===== src/rtl/uart_baud_pkg.sv =====
// uart_baud_pkg: shared constants for the NCO baud generator.
//   RATE_BAUD  - default baud table selected by baud_sel
//   calc_inc   - elaboration-time phase increment for a given baud rate
package uart_baud_pkg;

  localparam int OVERSAMPLE_DEF = 16;
  localparam int ACC_W_DEF      = 24;
  localparam int NUM_RATES      = 4;
  localparam int SEL_W          = $clog2(NUM_RATES);

  localparam int unsigned RATE_BAUD [NUM_RATES] = '{4800, 9600, 19200, 115200};

  // round(baud * os * 2^acc_w / clk_hz). Computed in 64 bits so the
  // intermediate product cannot overflow; the result fits in acc_w bits
  // for any rate below clk_hz / os.
  function automatic logic [63:0] calc_inc(input logic [63:0] baud,
                                           input logic [63:0] clk_hz,
                                           input int          os,
                                           input int          acc_w);
    logic [63:0] num;
    num = (baud * 64'(os)) << acc_w;
    return (num + (clk_hz >> 1)) / clk_hz;
  endfunction

endpackage


===== src/rtl/uart_baud_nco.sv =====
// uart_baud_nco: fractional phase accumulator.
//   clk, rst - clock, synchronous active-high reset (clears acc)
//   en       - advance acc by inc this edge
//   clr      - clear acc this edge (wins over en)
//   inc      - phase increment
//   carry    - overflow of acc + inc; valid in the cycle before the edge
//              that commits it, so the caller can register it as a tick
module uart_baud_nco #(
  parameter int ACC_W = 24
) (
  input  logic             clk,
  input  logic             rst,
  input  logic             en,
  input  logic             clr,
  input  logic [ACC_W-1:0] inc,
  output logic             carry
);

  logic [ACC_W-1:0] acc_q, acc_d;
  logic [ACC_W:0]   sum;

  always_comb begin
    sum   = {1'b0, acc_q} + {1'b0, inc};
    acc_d = acc_q;
    if (clr)     acc_d = '0;
    else if (en) acc_d = sum[ACC_W-1:0];
  end

  assign carry = sum[ACC_W];

  always_ff @(posedge clk) begin
    if (rst) acc_q <= '0;
    else     acc_q <= acc_d;
  end

endmodule


===== src/rtl/uart_baud_gen_nco.sv =====
// uart_baud_gen_nco: NCO-based UART baud generator.
//   clk, rst   - clock, synchronous active-high reset
//   en         - run enable; when low everything holds and ticks are 0
//   baud_sel   - rate table index
//   use_custom - select custom_inc instead of the table
//   custom_inc - custom phase increment (0 = no ticks)
//   rx_resync  - start-bit edge pulse, restarts RX mid-bit phase
//   os_tick    - oversample tick
//   tx_tick    - TX bit-boundary tick (every OVERSAMPLE os ticks)
//   rx_sample  - RX mid-bit tick (OVERSAMPLE/2 os ticks after resync)
module uart_baud_gen_nco
  import uart_baud_pkg::*;
#(
  parameter int unsigned CLK_FREQ_HZ = 200_000_000,
  parameter int          OVERSAMPLE  = OVERSAMPLE_DEF,
  parameter int          ACC_W       = ACC_W_DEF,
  parameter int          NUM_RATES   = uart_baud_pkg::NUM_RATES,
  parameter int          SEL_W       = $clog2(NUM_RATES)
) (
  input  logic             clk,
  input  logic             rst,
  input  logic             en,
  input  logic [SEL_W-1:0] baud_sel,
  input  logic             use_custom,
  input  logic [ACC_W-1:0] custom_inc,
  input  logic             rx_resync,
  output logic             os_tick,
  output logic             tx_tick,
  output logic             rx_sample
);

  localparam int OS_W = $clog2(OVERSAMPLE);
  localparam logic [OS_W-1:0] OS_LAST = OS_W'(OVERSAMPLE - 1);
  localparam logic [OS_W-1:0] OS_MID  = OS_W'(OVERSAMPLE / 2 - 1);

  logic [ACC_W-1:0] rate_inc [NUM_RATES];

  for (genvar gi = 0; gi < NUM_RATES; gi++) begin : g_rate
    localparam logic [ACC_W-1:0] INC =
      ACC_W'(calc_inc(64'(RATE_BAUD[gi]), 64'(CLK_FREQ_HZ), OVERSAMPLE, ACC_W));
    assign rate_inc[gi] = INC;
  end

  logic [ACC_W-1:0] inc_sel, inc_q, inc_d;
  logic [OS_W-1:0]  os_cnt_q, os_cnt_d, rx_cnt_q, rx_cnt_d;
  logic             os_tick_q, os_tick_d, tx_tick_q, tx_tick_d;
  logic             rx_sample_q, rx_sample_d;
  logic             cfg_chg, carry, tick;

  assign inc_sel = use_custom ? custom_inc : rate_inc[baud_sel];
  // A rate change restarts phase from zero so the new rate is clean.
  assign cfg_chg = en && (inc_sel != inc_q);

  uart_baud_nco #(.ACC_W(ACC_W)) u_nco (
    .clk   (clk),
    .rst   (rst),
    .en    (en),
    .clr   (cfg_chg),
    .inc   (inc_q),
    .carry (carry)
  );

  assign tick = en && !cfg_chg && carry;

  always_comb begin
    inc_d       = inc_q;
    os_cnt_d    = os_cnt_q;
    rx_cnt_d    = rx_cnt_q;
    os_tick_d   = 1'b0;
    tx_tick_d   = 1'b0;
    rx_sample_d = 1'b0;
    if (cfg_chg) begin
      inc_d    = inc_sel;
      os_cnt_d = '0;
      rx_cnt_d = '0;
    end else if (en) begin
      if (tick) begin
        os_tick_d = 1'b1;
        tx_tick_d = (os_cnt_q == OS_LAST);
        os_cnt_d  = (os_cnt_q == OS_LAST) ? '0 : os_cnt_q + 1'b1;
      end
      // Resync beats a coincident carry: the RX phase restarts here.
      if (rx_resync) begin
        rx_cnt_d = '0;
      end else if (tick) begin
        rx_sample_d = (rx_cnt_q == OS_MID);
        rx_cnt_d    = (rx_cnt_q == OS_LAST) ? '0 : rx_cnt_q + 1'b1;
      end
    end
  end

  always_ff @(posedge clk) begin
    if (rst) begin
      inc_q       <= inc_sel;
      os_cnt_q    <= '0;
      rx_cnt_q    <= '0;
      os_tick_q   <= 1'b0;
      tx_tick_q   <= 1'b0;
      rx_sample_q <= 1'b0;
    end else begin
      inc_q       <= inc_d;
      os_cnt_q    <= os_cnt_d;
      rx_cnt_q    <= rx_cnt_d;
      os_tick_q   <= os_tick_d;
      tx_tick_q   <= tx_tick_d;
      rx_sample_q <= rx_sample_d;
    end
  end

  assign os_tick   = os_tick_q;
  assign tx_tick   = tx_tick_q;
  assign rx_sample = rx_sample_q;

endmodule


===== config.mk =====
export PLATFORM = asap7
export DESIGN_NAME = uart_baud_gen_nco
export DESIGN_NICKNAME = d
export VERILOG_FILES = /design/src/rtl/uart_baud_pkg.sv /design/src/rtl/uart_baud_nco.sv /design/src/rtl/uart_baud_gen_nco.sv
export SDC_FILE = /design/constraint.sdc
export NUM_CORES = 1
export LEC_CHECK = 0
export ABC_AREA = 1
export BUFFER_PORTS_ARGS = -buffer_cell BUFx2_ASAP7_75t_R
export CORE_UTILIZATION = 42
export CORNER = TC
export DETAILED_ROUTE_END_ITERATION = 6
export GPL_TIMING_DRIVEN = 0
export SLEW_MARGIN = 20
export SYNTH_ARGS = -nofsm -noshare
export SYNTH_HDL_FRONTEND = slang
export SYNTH_SLANG_ARGS = --single-unit

===== constraint.sdc =====
# times in ps, capacitances in fF
create_clock -name clk -period 470 [get_ports clk]
set_input_delay 23.5 -clock clk [delete_from_list [all_inputs] [get_ports clk]]
set_output_delay 23.5 -clock clk [all_outputs]
set_load 5 [all_outputs]

==> results of run 1 <==
-- worst max-delay path by stage --
stage / end / slack (ps) / cells past startpoint
after floorplan: os_cnt_q[0] / 112 / 12
after global placement: os_cnt_q[0] / 75 / 12
after detailed placement: os_cnt_q[0] / 72 / 12
after CTS: os_cnt_q[0] / 72 / 12
after global routing: os_cnt_q[0] / 55 / 12
final: os_cnt_q[0] / 73 / 12
-- sequential cells by signal, indices dropped and copies added (netlist names) --
name	cells
inc_q	24
tx_tick	1
u_nco.acc_q	24
rx_sample	1
os_tick	1
rx_cnt_q	4
os_cnt_q	4
-- layer usage --
| layer | wire (um) | track usage | share of wire |
|---|---|---|---|
| M2 | 629 | 0.1804 | 0.42 |
| M3 | 762 | 0.1641 | 0.51 |
| M4 | 80 | 0.01900 | 0.053 |
| M5 | 25 | 0.01758 | 0.017 |
| M6 | 0 | 0 | 0 |
| M7 | 0 | 0 | 0 |
-- where the power goes --
part	internal [W]	leakage, nW	switching, W
sequential	0.000159	13.2	0.0000120
combinational	0.0000741	56.5	0.0000936
clock	0.0000844	2.86	0.0000595
-- worst max-delay path: stages, from the launching register on --
cell	delay (ps)
DFFHQNx1	77
NOR2x1	30
FAx1	36
INVx1	16
NAND2x1	15
AO21x1	30
OAI21x1	25
NAND3x1	20
NAND2x1	25
INVx1	30
NOR2x2	29
XOR2x2	35
NOR2x1	10
-- stage by stage --
step                        util  worst slack [ps]  power [W]  cells
final                     0.4787             72.58  0.0004823    849
after global routing      0.4787             54.97  0.0004995    849
after CTS                 0.4787             72.42  0.0004859    849
after detailed placement  0.4551             72.08  0.0003401    803
after global placement    0.4551             74.86  0.0003385    803
after floorplan                -             112.2  0.0003205    673
-- repair_timing --
action	in CTS	in global routing
resized for setup	0	0
hold endpoints to repair	19	0
hold buffers	30	0
-- Yosys cell counts --
cell	number	area, um^2
BUFx3	4	0.3499
INVx5	1	0.1021
DFFHQNx1	59	17.20
BUFx4	1	0.1021
BUFx4f	2	0.2333
XOR2x2	46	7.377
INVx1	87	3.805
OAI21x1	66	7.698
AND4x1	1	0.1021
OA21x2	5	0.5103
NOR3x1	7	1.123
INVx4	1	0.08748
OR2x2	4	0.3499
OR4x1	1	0.1021
AOI22x1	1	0.1458
OR3x1	4	0.3499
OR5x1	1	0.1166
NAND2x1	83	7.261
AO22x1	1	0.1312
BUFx6f	5	0.7290
AOI21x1	49	5.715
FAx1	1	0.2041
INVx2	4	0.2333
NAND3x1	10	1.604
NAND2x2	22	3.208
AND3x1	13	1.137
NOR2x1	95	8.311
NOR2x2	2	0.2916
AND2x2	36	3.149
XNOR2x2	10	1.604
AO21x1	39	3.412
MAJx2	2	0.2624
BUFx12f	4	1.050
BUFx2	6	0.4374
-- final cells by class --
class	instances	area (um^2)
clock inverter	2	0.1458
multi-input combinational	499	54.16
sequential	59	17.20
timing repair buffer	60	4.374
inverter	93	4.228
tap	100	2.916
clock buffer	14	2.012
buffer	22	2.901
fill	979	95.76
-- kinds of logic (layout without fill, tap and decap cells) --
| group | Yosys count | after routing |
|---|---|---|
| AO/OA/AOI/OAI | 161 | 161 |
| XOR/XNOR | 56 | 56 |
| adder cells (fa/ha/maj) | 3 | 3 |
| buffers and inverters | 115 | 191 |
| flip-flops | 59 | 59 |
| AND/OR/NAND/NOR | 279 | 279 |
==> summary.md, run 1 <==
| Metric | Value |
|---|---|
| Synth Area per Inst | `0.1166 um^2` |
| Design area | `87.95 um^2` |
| Port bufs | `30` |
| CTS tree | `built` |
| Total negative slack | `0 ps` |
| Worst-case reg-to-reg path depth | `12` |
| Vias/cell | `6.320` |
| Placed cell area | `83.60 um^2` |
| All-layer global routing usage | `0.07900` |
| Final net count | `776` |
| Drt total wl | `1.498 mm` |
| CTS buffer count | `9` |
| CTS Sinks | `59` |
| Share of cells above drive strength 1 | `0.3084` |
| Reg2reg end | `os_cnt_q[0]` |
| Crit path time final | `397.4 ps` |
| Worst Hold End | `inc_q[7]` |
| Die width | `15.67 um` |
| Synth warnings | `1` |
| Post-synth cell types | `34` |
| N_diodes | `0` |
| Final setup fails | `0` |
| FF+latch count, synth | `59` |
| WP data required | `520 ps` |
| Adder-Cell Fraction of Synth Area | `0.005944` |
| DIE AREA | `245.6 um^2` |
| Pin count of the biggest net entering global routing | `11` |
| Max Cap Viol | `0` |
| Core Area | `183.7 um^2` |
| Compound-Gate Fraction of Synth Area | `0.2244` |
| Vias in the first global route | `5277` |
| WS Path Type | `reg2reg` |
| Starting Density | `0.4273` |
| Routability cong. | `0.5385` |
| Syn nets | `705` |
| Crit. Startpoint | `inc_q[0]` |
| Global-route wire length before repair | `2.477 mm` |
| Clock Path Buffers | `2` |
| Chip Height | `15.67 um` |
| Static Leak | `72.64 nW` |
| Row cnt | `50` |
| Max FO, Critical Path | `7` |
| Drt wl/cell | `1.764 um` |
| Worst skew pair latency | `63 ps` |
| Post-synthesis sequential area ratio | `0.2192` |
| Min-delay src | `custom_inc[7]` |
| Critical path endpoint category | `flop` |
| RSZ-0062 raised after global routing | `false` |
| Simple-gate area share of the yosys netlist | `0.3453` |
| Initial DRC count | `69` |
| Critical path launch point type | `flop` |
| FF-to-FF setup slack | `73 ps` |
| Post-CTS Setup Inserts | `0` |
| Remaining DRCs | `0` |
| Vias | `5366` |
| Slew Limit Fails | `0` |
| Clock skew | `4.167 ps` |
| Fin Hold WS | `3.379 ps` |
| Clock transition at path regs | `23 ps` |
| F_max | `2516 MHz` |
| Pwr/cell area | `5484 nW/um^2` |
| Remaining Overflow, GRT | `0` |
| RR Startpoint | `inc_q[0]` |
| Synth-to-Final Area Change | `12.04%` |
| Slew headroom | `0.7095` |
| VDD IR-drop max | `0.001695 V` |
| Crit share post-route | `0.8456` |
| Min-Delay Path Depth | `4` |
| Worst EP arrival | `448 ps` |
| Most frequent cells in the layout | `95 x NOR2x1, 87 x INVx1, 83 x NAND2x1` |
| Syn Inst Count | `673` |
| Cell Area, Synth | `78.50 um^2` |
| Status | `finished, final reports clean` |
| Post-DP HPWL | `1.217 mm` |
| Hold Fails Final Rpt | `0` |
| Leading cell type in the layout, fill and taps excluded | `NOR2x1` |
| Largest family of logic cells by synthesized area | `simple AND/OR/NAND/NOR gates` |
| HP Class | `in2reg` |
| CTS Root Cell | `BUFx4` |
| CTS H-tree lvls | `3` |
| DR pass1 iterations | `3` |
| # IOs | `34` |
| Slew @ Worst Pin | `92.95 ps` |
| Xor/xnor share of the synthesized area | `0.1144` |
| Final ANT Viol Nets | `0` |
Power figures use the tool's default switching activity.
==> inputs of run 2 (changes only) <==
- clock period: 470 -> 340 ps (I/O delays scaled with it)
==> run 2 against run 1 <==
  * Maximum frequency rose by 19%
  * Via count rose by 2.6%
  * Combinational power grew 49%
  * Design area up 4.9%
  * First-iteration DRC count down 14%
  * Non-clock buffer count increased by 43
==> summary.md, run 2 (synthesized netlist as in run 1, its figures left out) <==
| Metric | Value |
|---|---|
| N_diodes | `0 (unchanged)` |
| Global-route wire length before repair | `2.477 mm (unchanged)` |
| Total negative slack | `0 ps (unchanged)` |
| Clock transition at path regs | `20 ps (-2 ps)` |
| Die width | `15.67 um (unchanged)` |
| CTS tree | `built` |
| P_sw | `0.0002255 W (+37%)` |
| Vias | `5508 (+2.6%)` |
| Status | `finished, final reports clean` |
| CTS H-tree lvls | `3 (unchanged)` |
| Clock power frac | `0.259 (-0.039)` |
| M4 wire length | `72 um (-10%)` |
| Sw Share | `0.3438 (+0.001556)` |
| Hold Fails Final Rpt | `0 (unchanged)` |
| Chip Height | `15.67 um (unchanged)` |
| Initial DRC count | `59 (-14%)` |
| WS Path Type | `reg2reg` |
| All-layer global routing usage | `0.07926 (+0.0002619)` |
| Final setup fails | `0 (unchanged)` |
| CTS buffer count | `9 (unchanged)` |
| DR pass1 iterations | `3 (unchanged)` |
| Slew Limit Fails | `0 (unchanged)` |
| Pwr/cell area | `7108 nW/um^2 (+30%)` |
| Crit share post-route | `0.9802 (+0.1346)` |
| Worst skew pair latency | `62 ps (about the same)` |
| Sequential power share | `0.359 (+0.005)` |
| Static Leak | `79.90 nW (+10%)` |
| Critical path endpoint category | `flop` |
| Vias in the first global route | `5334 (+1.1%)` |
| Leading cell type in the layout, fill and taps excluded | `NOR2x1` |
| RR Startpoint | `u_nco.acc_q[1]` |
| Placed cell area | `83.69 um^2 (+0.10%)` |
| DIE AREA | `245.6 um^2 (unchanged)` |
| Slew @ Worst Pin | `92.51 ps (-0.4434 ps)` |
| Drt wl/cell | `1.719 um (-2.6%)` |
| Remaining DRCs | `0 (unchanged)` |
| CTS Sinks | `59 (unchanged)` |
| Share of cells above drive strength 1 | `0.3704 (+0.06201)` |
| Worst-case reg-to-reg path depth | `12 (unchanged)` |
| Max Cap Viol | `0 (unchanged)` |
| Final net count | `819 (+5.5%)` |
| Routability cong. | `0.5412 (+0.50%)` |
| Max FO, Critical Path | `4 (-3)` |
| CTS Root Cell | `BUFx4` |
| Crit path time final | `333.3 ps (-64.16 ps)` |
| VDD IR-drop max | `0.002101 V (+24%)` |
| M3 WL | `781 um (+2.5%)` |
| Worst EP arrival | `382 ps (-66 ps)` |
| Slew headroom | `0.7109 (+0.001386)` |
| Drt total wl | `1.532 mm (+2.3%)` |
| HP Class | `in2reg` |
| Logic gate share of total power | `0.382 (+0.034)` |
| DRT M2 WL | `649 um (+3.2%)` |
| Design area | `92.28 um^2 (+4.9%)` |
| Largest regs | `inc_q (24), u_nco.acc_q (24)` |
| RSZ-0062 raised after global routing | `true` |
| Worst Setup EP | `rx_cnt_q[0]` |
| Starting Density | `0.4273 (unchanged)` |
| Core Util, Final | `0.5023 (+0.02357)` |
| Vias/cell | `6.182 (-2.2%)` |
| FF-to-FF setup slack | `7 ps (-66 ps)` |
| Final ANT Viol Nets | `0 (unchanged)` |
| Row cnt | `50 (unchanged)` |
| Crit. Startpoint | `u_nco.acc_q[1]` |
| Remaining Overflow, GRT | `0 (unchanged)` |
| Core Area | `183.7 um^2 (unchanged)` |
| Port bufs | `30 (unchanged)` |
| Reg2reg end | `rx_cnt_q[0]` |
| Post-DP HPWL | `1.219 mm (+0.17%)` |
| Pin count of the biggest net entering global routing | `11 (unchanged)` |
| Synth-to-Final Area Change | `17.55%` |
| Clock skew | `3.850 ps (-0.3169 ps)` |
| F_max | `3001 MHz (+19%)` |
| # IOs | `34 (unchanged)` |
| WP data required | `389 ps (-131 ps)` |
| Fillers | `969 (-1.0%)` |
| P_int | `0.0004303 W (+36%)` |
| Clock Path Buffers | `2 (unchanged)` |
| Critical path launch point type | `flop` |
| Most frequent cells in the layout | `93 x NOR2x1, 82 x NAND2x1, 77 x BUFx2` |
[run 2: cell types whose count changed in the layout (fill, tap and decap cells not counted), sizes merged]
cell	before	now
BUF	96	140
INV	95	93
[run 2: worst min path at each step]
stage,start,end,slack [ps],cells after the start
2_1_floorplan,custom_inc[15],inc_q[15],23,2
3_3_place_gp,custom_inc[15],inc_q[15],44,3
3_5_place_dp,custom_inc[16],inc_q[16],44,3
4_1_cts,use_custom,inc_q[22],1,4
5_1_grt,rx_resync,rx_cnt_q[0],4,5
6_report,use_custom,inc_q[7],6,4
[run 2: area by class of cell]
cell class	count	area [um^2]	share of cell area
Multi-Input combinational cell	499	54.35	0.5890
Sequential cell	59	17.25	0.1869
Timing Repair Buffer	103	8.238	0.08927
Inverter	93	4.418	0.04787
Buffer	22	3.310	0.03587
Tap cell	100	2.916	0.03160
Clock buffer	15	1.793	0.01943
[run 2: repair_timing]
item | CTS | global route
setup endpoints to repair | 54 | 52
setup buffers | 17 | 15
gates resized for setup | 11 | 15
gates cloned | 0 | 2
pin swaps | 5 | 12
hold buffers | 38 | 1
hold endpoints to repair | 25 | 1
[run 2: layer usage]
layer | global-route usage | share of wire
M2 | 0.1787 | 0.42
M3 | 0.1658 | 0.51
M4 | 0.01948 | 0.047
M5 | 0.01825 | 0.018
M6 | 0 | 0
M7 | 0 | 0
[run 2: power groups by stage]
stage	Combinational, W	Sequential (W)	Clock, W
finish	0.000251	0.000235	0.000170
global route	0.000262	0.000236	0.000181
floorplan	0.000202	0.000241	0
CTS	0.000243	0.000235	0.000174
detailed placement	0.000227	0.000244	0
global placement	0.000224	0.000244	0
[run 2: metrics by stage]
stage          total power (W)  worst slack (ps)  cells  hold WS (ps)
4_1_cts              0.0006524           0.04308    873         1.104
5_1_grt              0.0006789            -5.639    891         3.981
2_1_floorplan        0.0004432           -0.7049    673         23.02
3_3_place_gp         0.0004679            -34.39    803         43.90
6_report             0.0006559             6.736    891         5.655
3_5_place_dp         0.0004705            -37.75    803         44.48
[run 2: critical path, cell delays in order (launching register included)]
cell	delay, ps
DFFHQNx1	65
INVx1	23
FAx1	34
INVx1	16
NAND2x1	15
AO21x2	27
OAI21x1	17
NAND3x1	26
NAND2x2	15
BUFx3	22
AOI21x1	26
NOR2x1	19
NOR2x1	13
==> inputs of run 3 (changes only) <==
--- a/config.mk
+++ b/config.mk
@@ -9,3 +9,3 @@
 export BUFFER_PORTS_ARGS = -buffer_cell BUFx2_ASAP7_75t_R
-export CORE_UTILIZATION = 42
+export CORE_UTILIZATION = 35
 export CORNER = TC
--- a/constraint.sdc
+++ b/constraint.sdc
@@ -4,2 +4,2 @@
 set_output_delay 17 -clock clk [all_outputs]
-set_load 5 [all_outputs]
+set_load 10 [all_outputs]
==> run 3 against run 2 <==
  * Register-to-register slack about the same
  * Clock-buffer cell count down 1
  * Core utilization down 8.1 points
  * First-iteration DRC count down 19%
  * Maximum frequency up 0.14%
  * Sequential share of layout area down 0.20 points
  * Sequential power about the same
  * Largest cell class unchanged
  * Largest power group unchanged
  * Highest routed layer unchanged
==> summary.md, run 3 (synthesized netlist as in run 1, its figures left out) <==
| Metric | Value |
|---|---|
| Largest regs | `inc_q (24), u_nco.acc_q (24)` |
| Post-place setup slack | `-36.31 ps (+1.432 ps)` |
| CP dominant cell by count | `XOR2x2` |
| Sw Share | `0.3559 (+0.01219)` |
| Min-delay src | `use_custom` |
| Pwr/cell area | `6879 nW/um^2 (-3.2%)` |
| F_max | `3005 MHz (+0.14%)` |
| Fin Hold WS | `4.597 ps (-1.058 ps)` |
| RR Startpoint | `inc_q[6]` |
| Final net count | `829 (+1.2%)` |
| RSZ-0062 raised after global routing | `true` |
| M3 WL | `733 um (-6.1%)` |
| Core Util, Final | `0.4213 (-0.08096)` |
| Final setup fails | `0 (unchanged)` |
| Vias/cell | `5.909 (-4.4%)` |
| Synth-to-Final Area Change | `18.80%` |
| HP Class | `in2reg` |
| Vias in the first global route | `5186 (-2.8%)` |
| # IOs | `34 (unchanged)` |
| Die width | `16.98 um (+8.3%)` |
| Starting Density | `0.3547 (-0.07262)` |
| N_diodes | `0 (unchanged)` |
| Share of cells above drive strength 1 | `0.3795 (+0.009108)` |
| Worst EP arrival | `383 ps (about the same)` |
| Buf+Inv Stages, Crit Path | `2 (-1)` |
| Slew headroom | `0.7095 (-0.001437)` |
| Remaining Overflow, GRT | `0 (unchanged)` |
| CTS H-tree lvls | `3 (unchanged)` |
| All-layer global routing usage | `0.06649 (-0.01278)` |
| Post-DP HPWL | `1.176 mm (-3.5%)` |
| DIE AREA | `288.2 um^2 (+17%)` |
| Slew @ Worst Pin | `92.97 ps (+0.4597 ps)` |
| Power Total | `0.0006415 W (-2.2%)` |
| Reg2reg end | `os_cnt_q[0]` |
| Global-route wire length before repair | `2.427 mm (-2.0%)` |
| Clock Path Buffers | `2 (unchanged)` |
| Clock skew | `4.140 ps (+0.2905 ps)` |
| Crit share post-route | `0.9788 (-0.001396)` |
| DR pass1 iterations | `2 (-1)` |
| Worst skew pair latency | `63 ps (about the same)` |
| Logic gate share of total power | `0.400 (+0.018)` |
| Critical path launch point type | `flop` |
| Core Area | `221.3 um^2 (+20%)` |
| Most frequent cells in the layout | `95 x NOR2x1, 81 x NAND2x1, 77 x BUFx2` |
| Leading cell type in the layout, fill and taps excluded | `NOR2x1` |
| Final ANT Viol Nets | `0 (unchanged)` |
| Vias | `5383 (-2.3%)` |
| CTS Sinks | `59 (unchanged)` |
| Initial DRC count | `48 (-19%)` |
| CTS tree | `built` |
| M4 wire length | `68 um (-5.6%)` |
| WS Path Type | `reg2reg` |
| Critical path endpoint category | `flop` |
| Row cnt | `55 (+10%)` |
| CP delay by family, top | `simple AND/OR/NAND/NOR gates` |
| Port bufs | `30 (unchanged)` |
| Pin count of the biggest net entering global routing | `11 (unchanged)` |
| Min-Delay Path Depth | `4 (unchanged)` |
| Slowest CP cell | `DFFHQNx1` |
| Slew Limit Fails | `0 (unchanged)` |
| Clock power frac | `0.234 (-0.025)` |
| Routability cong. | `0.5441 (+0.54%)` |
| Sequential power share | `0.365 (+0.006)` |
| Clock transition at path regs | `21 ps (about the same)` |
| Remaining DRCs | `0 (unchanged)` |
| Hold Fails Final Rpt | `0 (unchanged)` |
| Worst Hold End | `inc_q[18]` |
| Drt wl/cell | `1.661 um (-3.4%)` |
| Fillers | `1146 (+18%)` |
| CTS buffer count | `9 (unchanged)` |
| VDD IR-drop max | `0.002019 V (-3.9%)` |
| Max FO, Critical Path | `7 (+3)` |
| CTS Root Cell | `BUFx4` |
| Cell breakdown of the critical path | `BUFx3, XOR2x2, NAND2x1, OR3x1, OAI21x1, NAND3x1, NAND2x2, INVx2, NOR2x2, XOR2x2, NOR2x1` |
| DRT M2 WL | `687 um (+5.9%)` |
| Worst-case reg-to-reg path depth | `11 (-1)` |
| Max incr delay on CP | `61 ps (-4 ps)` |
| PnR worst setup slack | `7.210 ps (+0.4746 ps)` |
| WP data required | `390 ps (about the same)` |
| Chip Height | `16.98 um (+8.3%)` |
| Total negative slack | `0 ps (unchanged)` |
| Max Cap Viol | `0 (unchanged)` |
| Status | `finished, final reports clean` |
| Static Leak | `80.50 nW (+0.75%)` |
| P_sw | `0.0002284 W (+1.3%)` |
| FF-to-FF setup slack | `7 ps (about the same)` |
| Crit path time final | `332.8 ps (-0.4746 ps)` |
| Drt total wl | `1.513 mm (-1.2%)` |
| P_int | `0.0004131 W (-4.0%)` |
## run 3: through the flow
step	instances	instance area, um^2
2_1_floorplan	673	78.59
3_3_place_gp	813	83.98
3_5_place_dp	813	83.98
4_1_cts	885	90.15
5_1_grt	911	93.25
6_report	911	93.25
## run 3: layout make-up
cell class	instances	area [um^2]	area share
Tap cell	110	3.208	0.03440
Clock inverter	1	0.07290	0.0007817
Inverter	93	4.476	0.04800
Multi-Input combinational cell	499	54.30	0.5822
Timing Repair Buffer	113	9.185	0.09850
Clock buffer	14	1.458	0.01563
Sequential cell	59	17.25	0.1850
Buffer	22	3.310	0.03549
## run 3: worst max-delay path by stage
stage / slack (ps) / to / cells after the start / from
after floorplan: -0.7 / os_cnt_q[0] / 12 / inc_q[0]
after global routing: -6 / rx_cnt_q[3] / 12 / inc_q[0]
after detailed placement: -36 / os_cnt_q[0] / 12 / inc_q[0]
final: 7 / os_cnt_q[0] / 11 / inc_q[6]
after global placement: -34 / os_cnt_q[0] / 12 / inc_q[0]
after CTS: 0.2 / rx_cnt_q[3] / 12 / inc_q[0]
## run 3: tightest hold or removal path: stages
cell and delay (ps):
BUFx6f 19, NAND2x1 18, BUFx2 20, OAI21x1 8
## run 3: routing by layer
| metal | share of wire | GRT usage |
|---|---|---|
| M7 | 0 | 0 |
| M6 | 0 | 0 |
| M5 | 0.015 | 0.01296 |
| M4 | 0.045 | 0.01939 |
| M3 | 0.48 | 0.1305 |
| M2 | 0.45 | 0.1601 |
## run 3: repair_timing
action	4_1_cts	5_1_grt
hold buffers	40	0
cloned	0	4
endpoints found under the hold margin	25	0
setup buffers	17	22
resized for setup	14	19
pin swaps	7	18
endpoints found under the setup margin	54	44
## run 3: power groups by stage
| stage | clock (W) | sequential [W] | combinational [W] |
|---|---|---|---|
| after CTS | 0.000153 | 0.000235 | 0.000242 |
| after floorplan | 0 | 0.000241 | 0.000202 |
| after detailed placement | 0 | 0.000244 | 0.000225 |
| after global placement | 0 | 0.000244 | 0.000225 |
| final | 0.000150 | 0.000234 | 0.000257 |
| after global routing | 0.000160 | 0.000235 | 0.000269 |
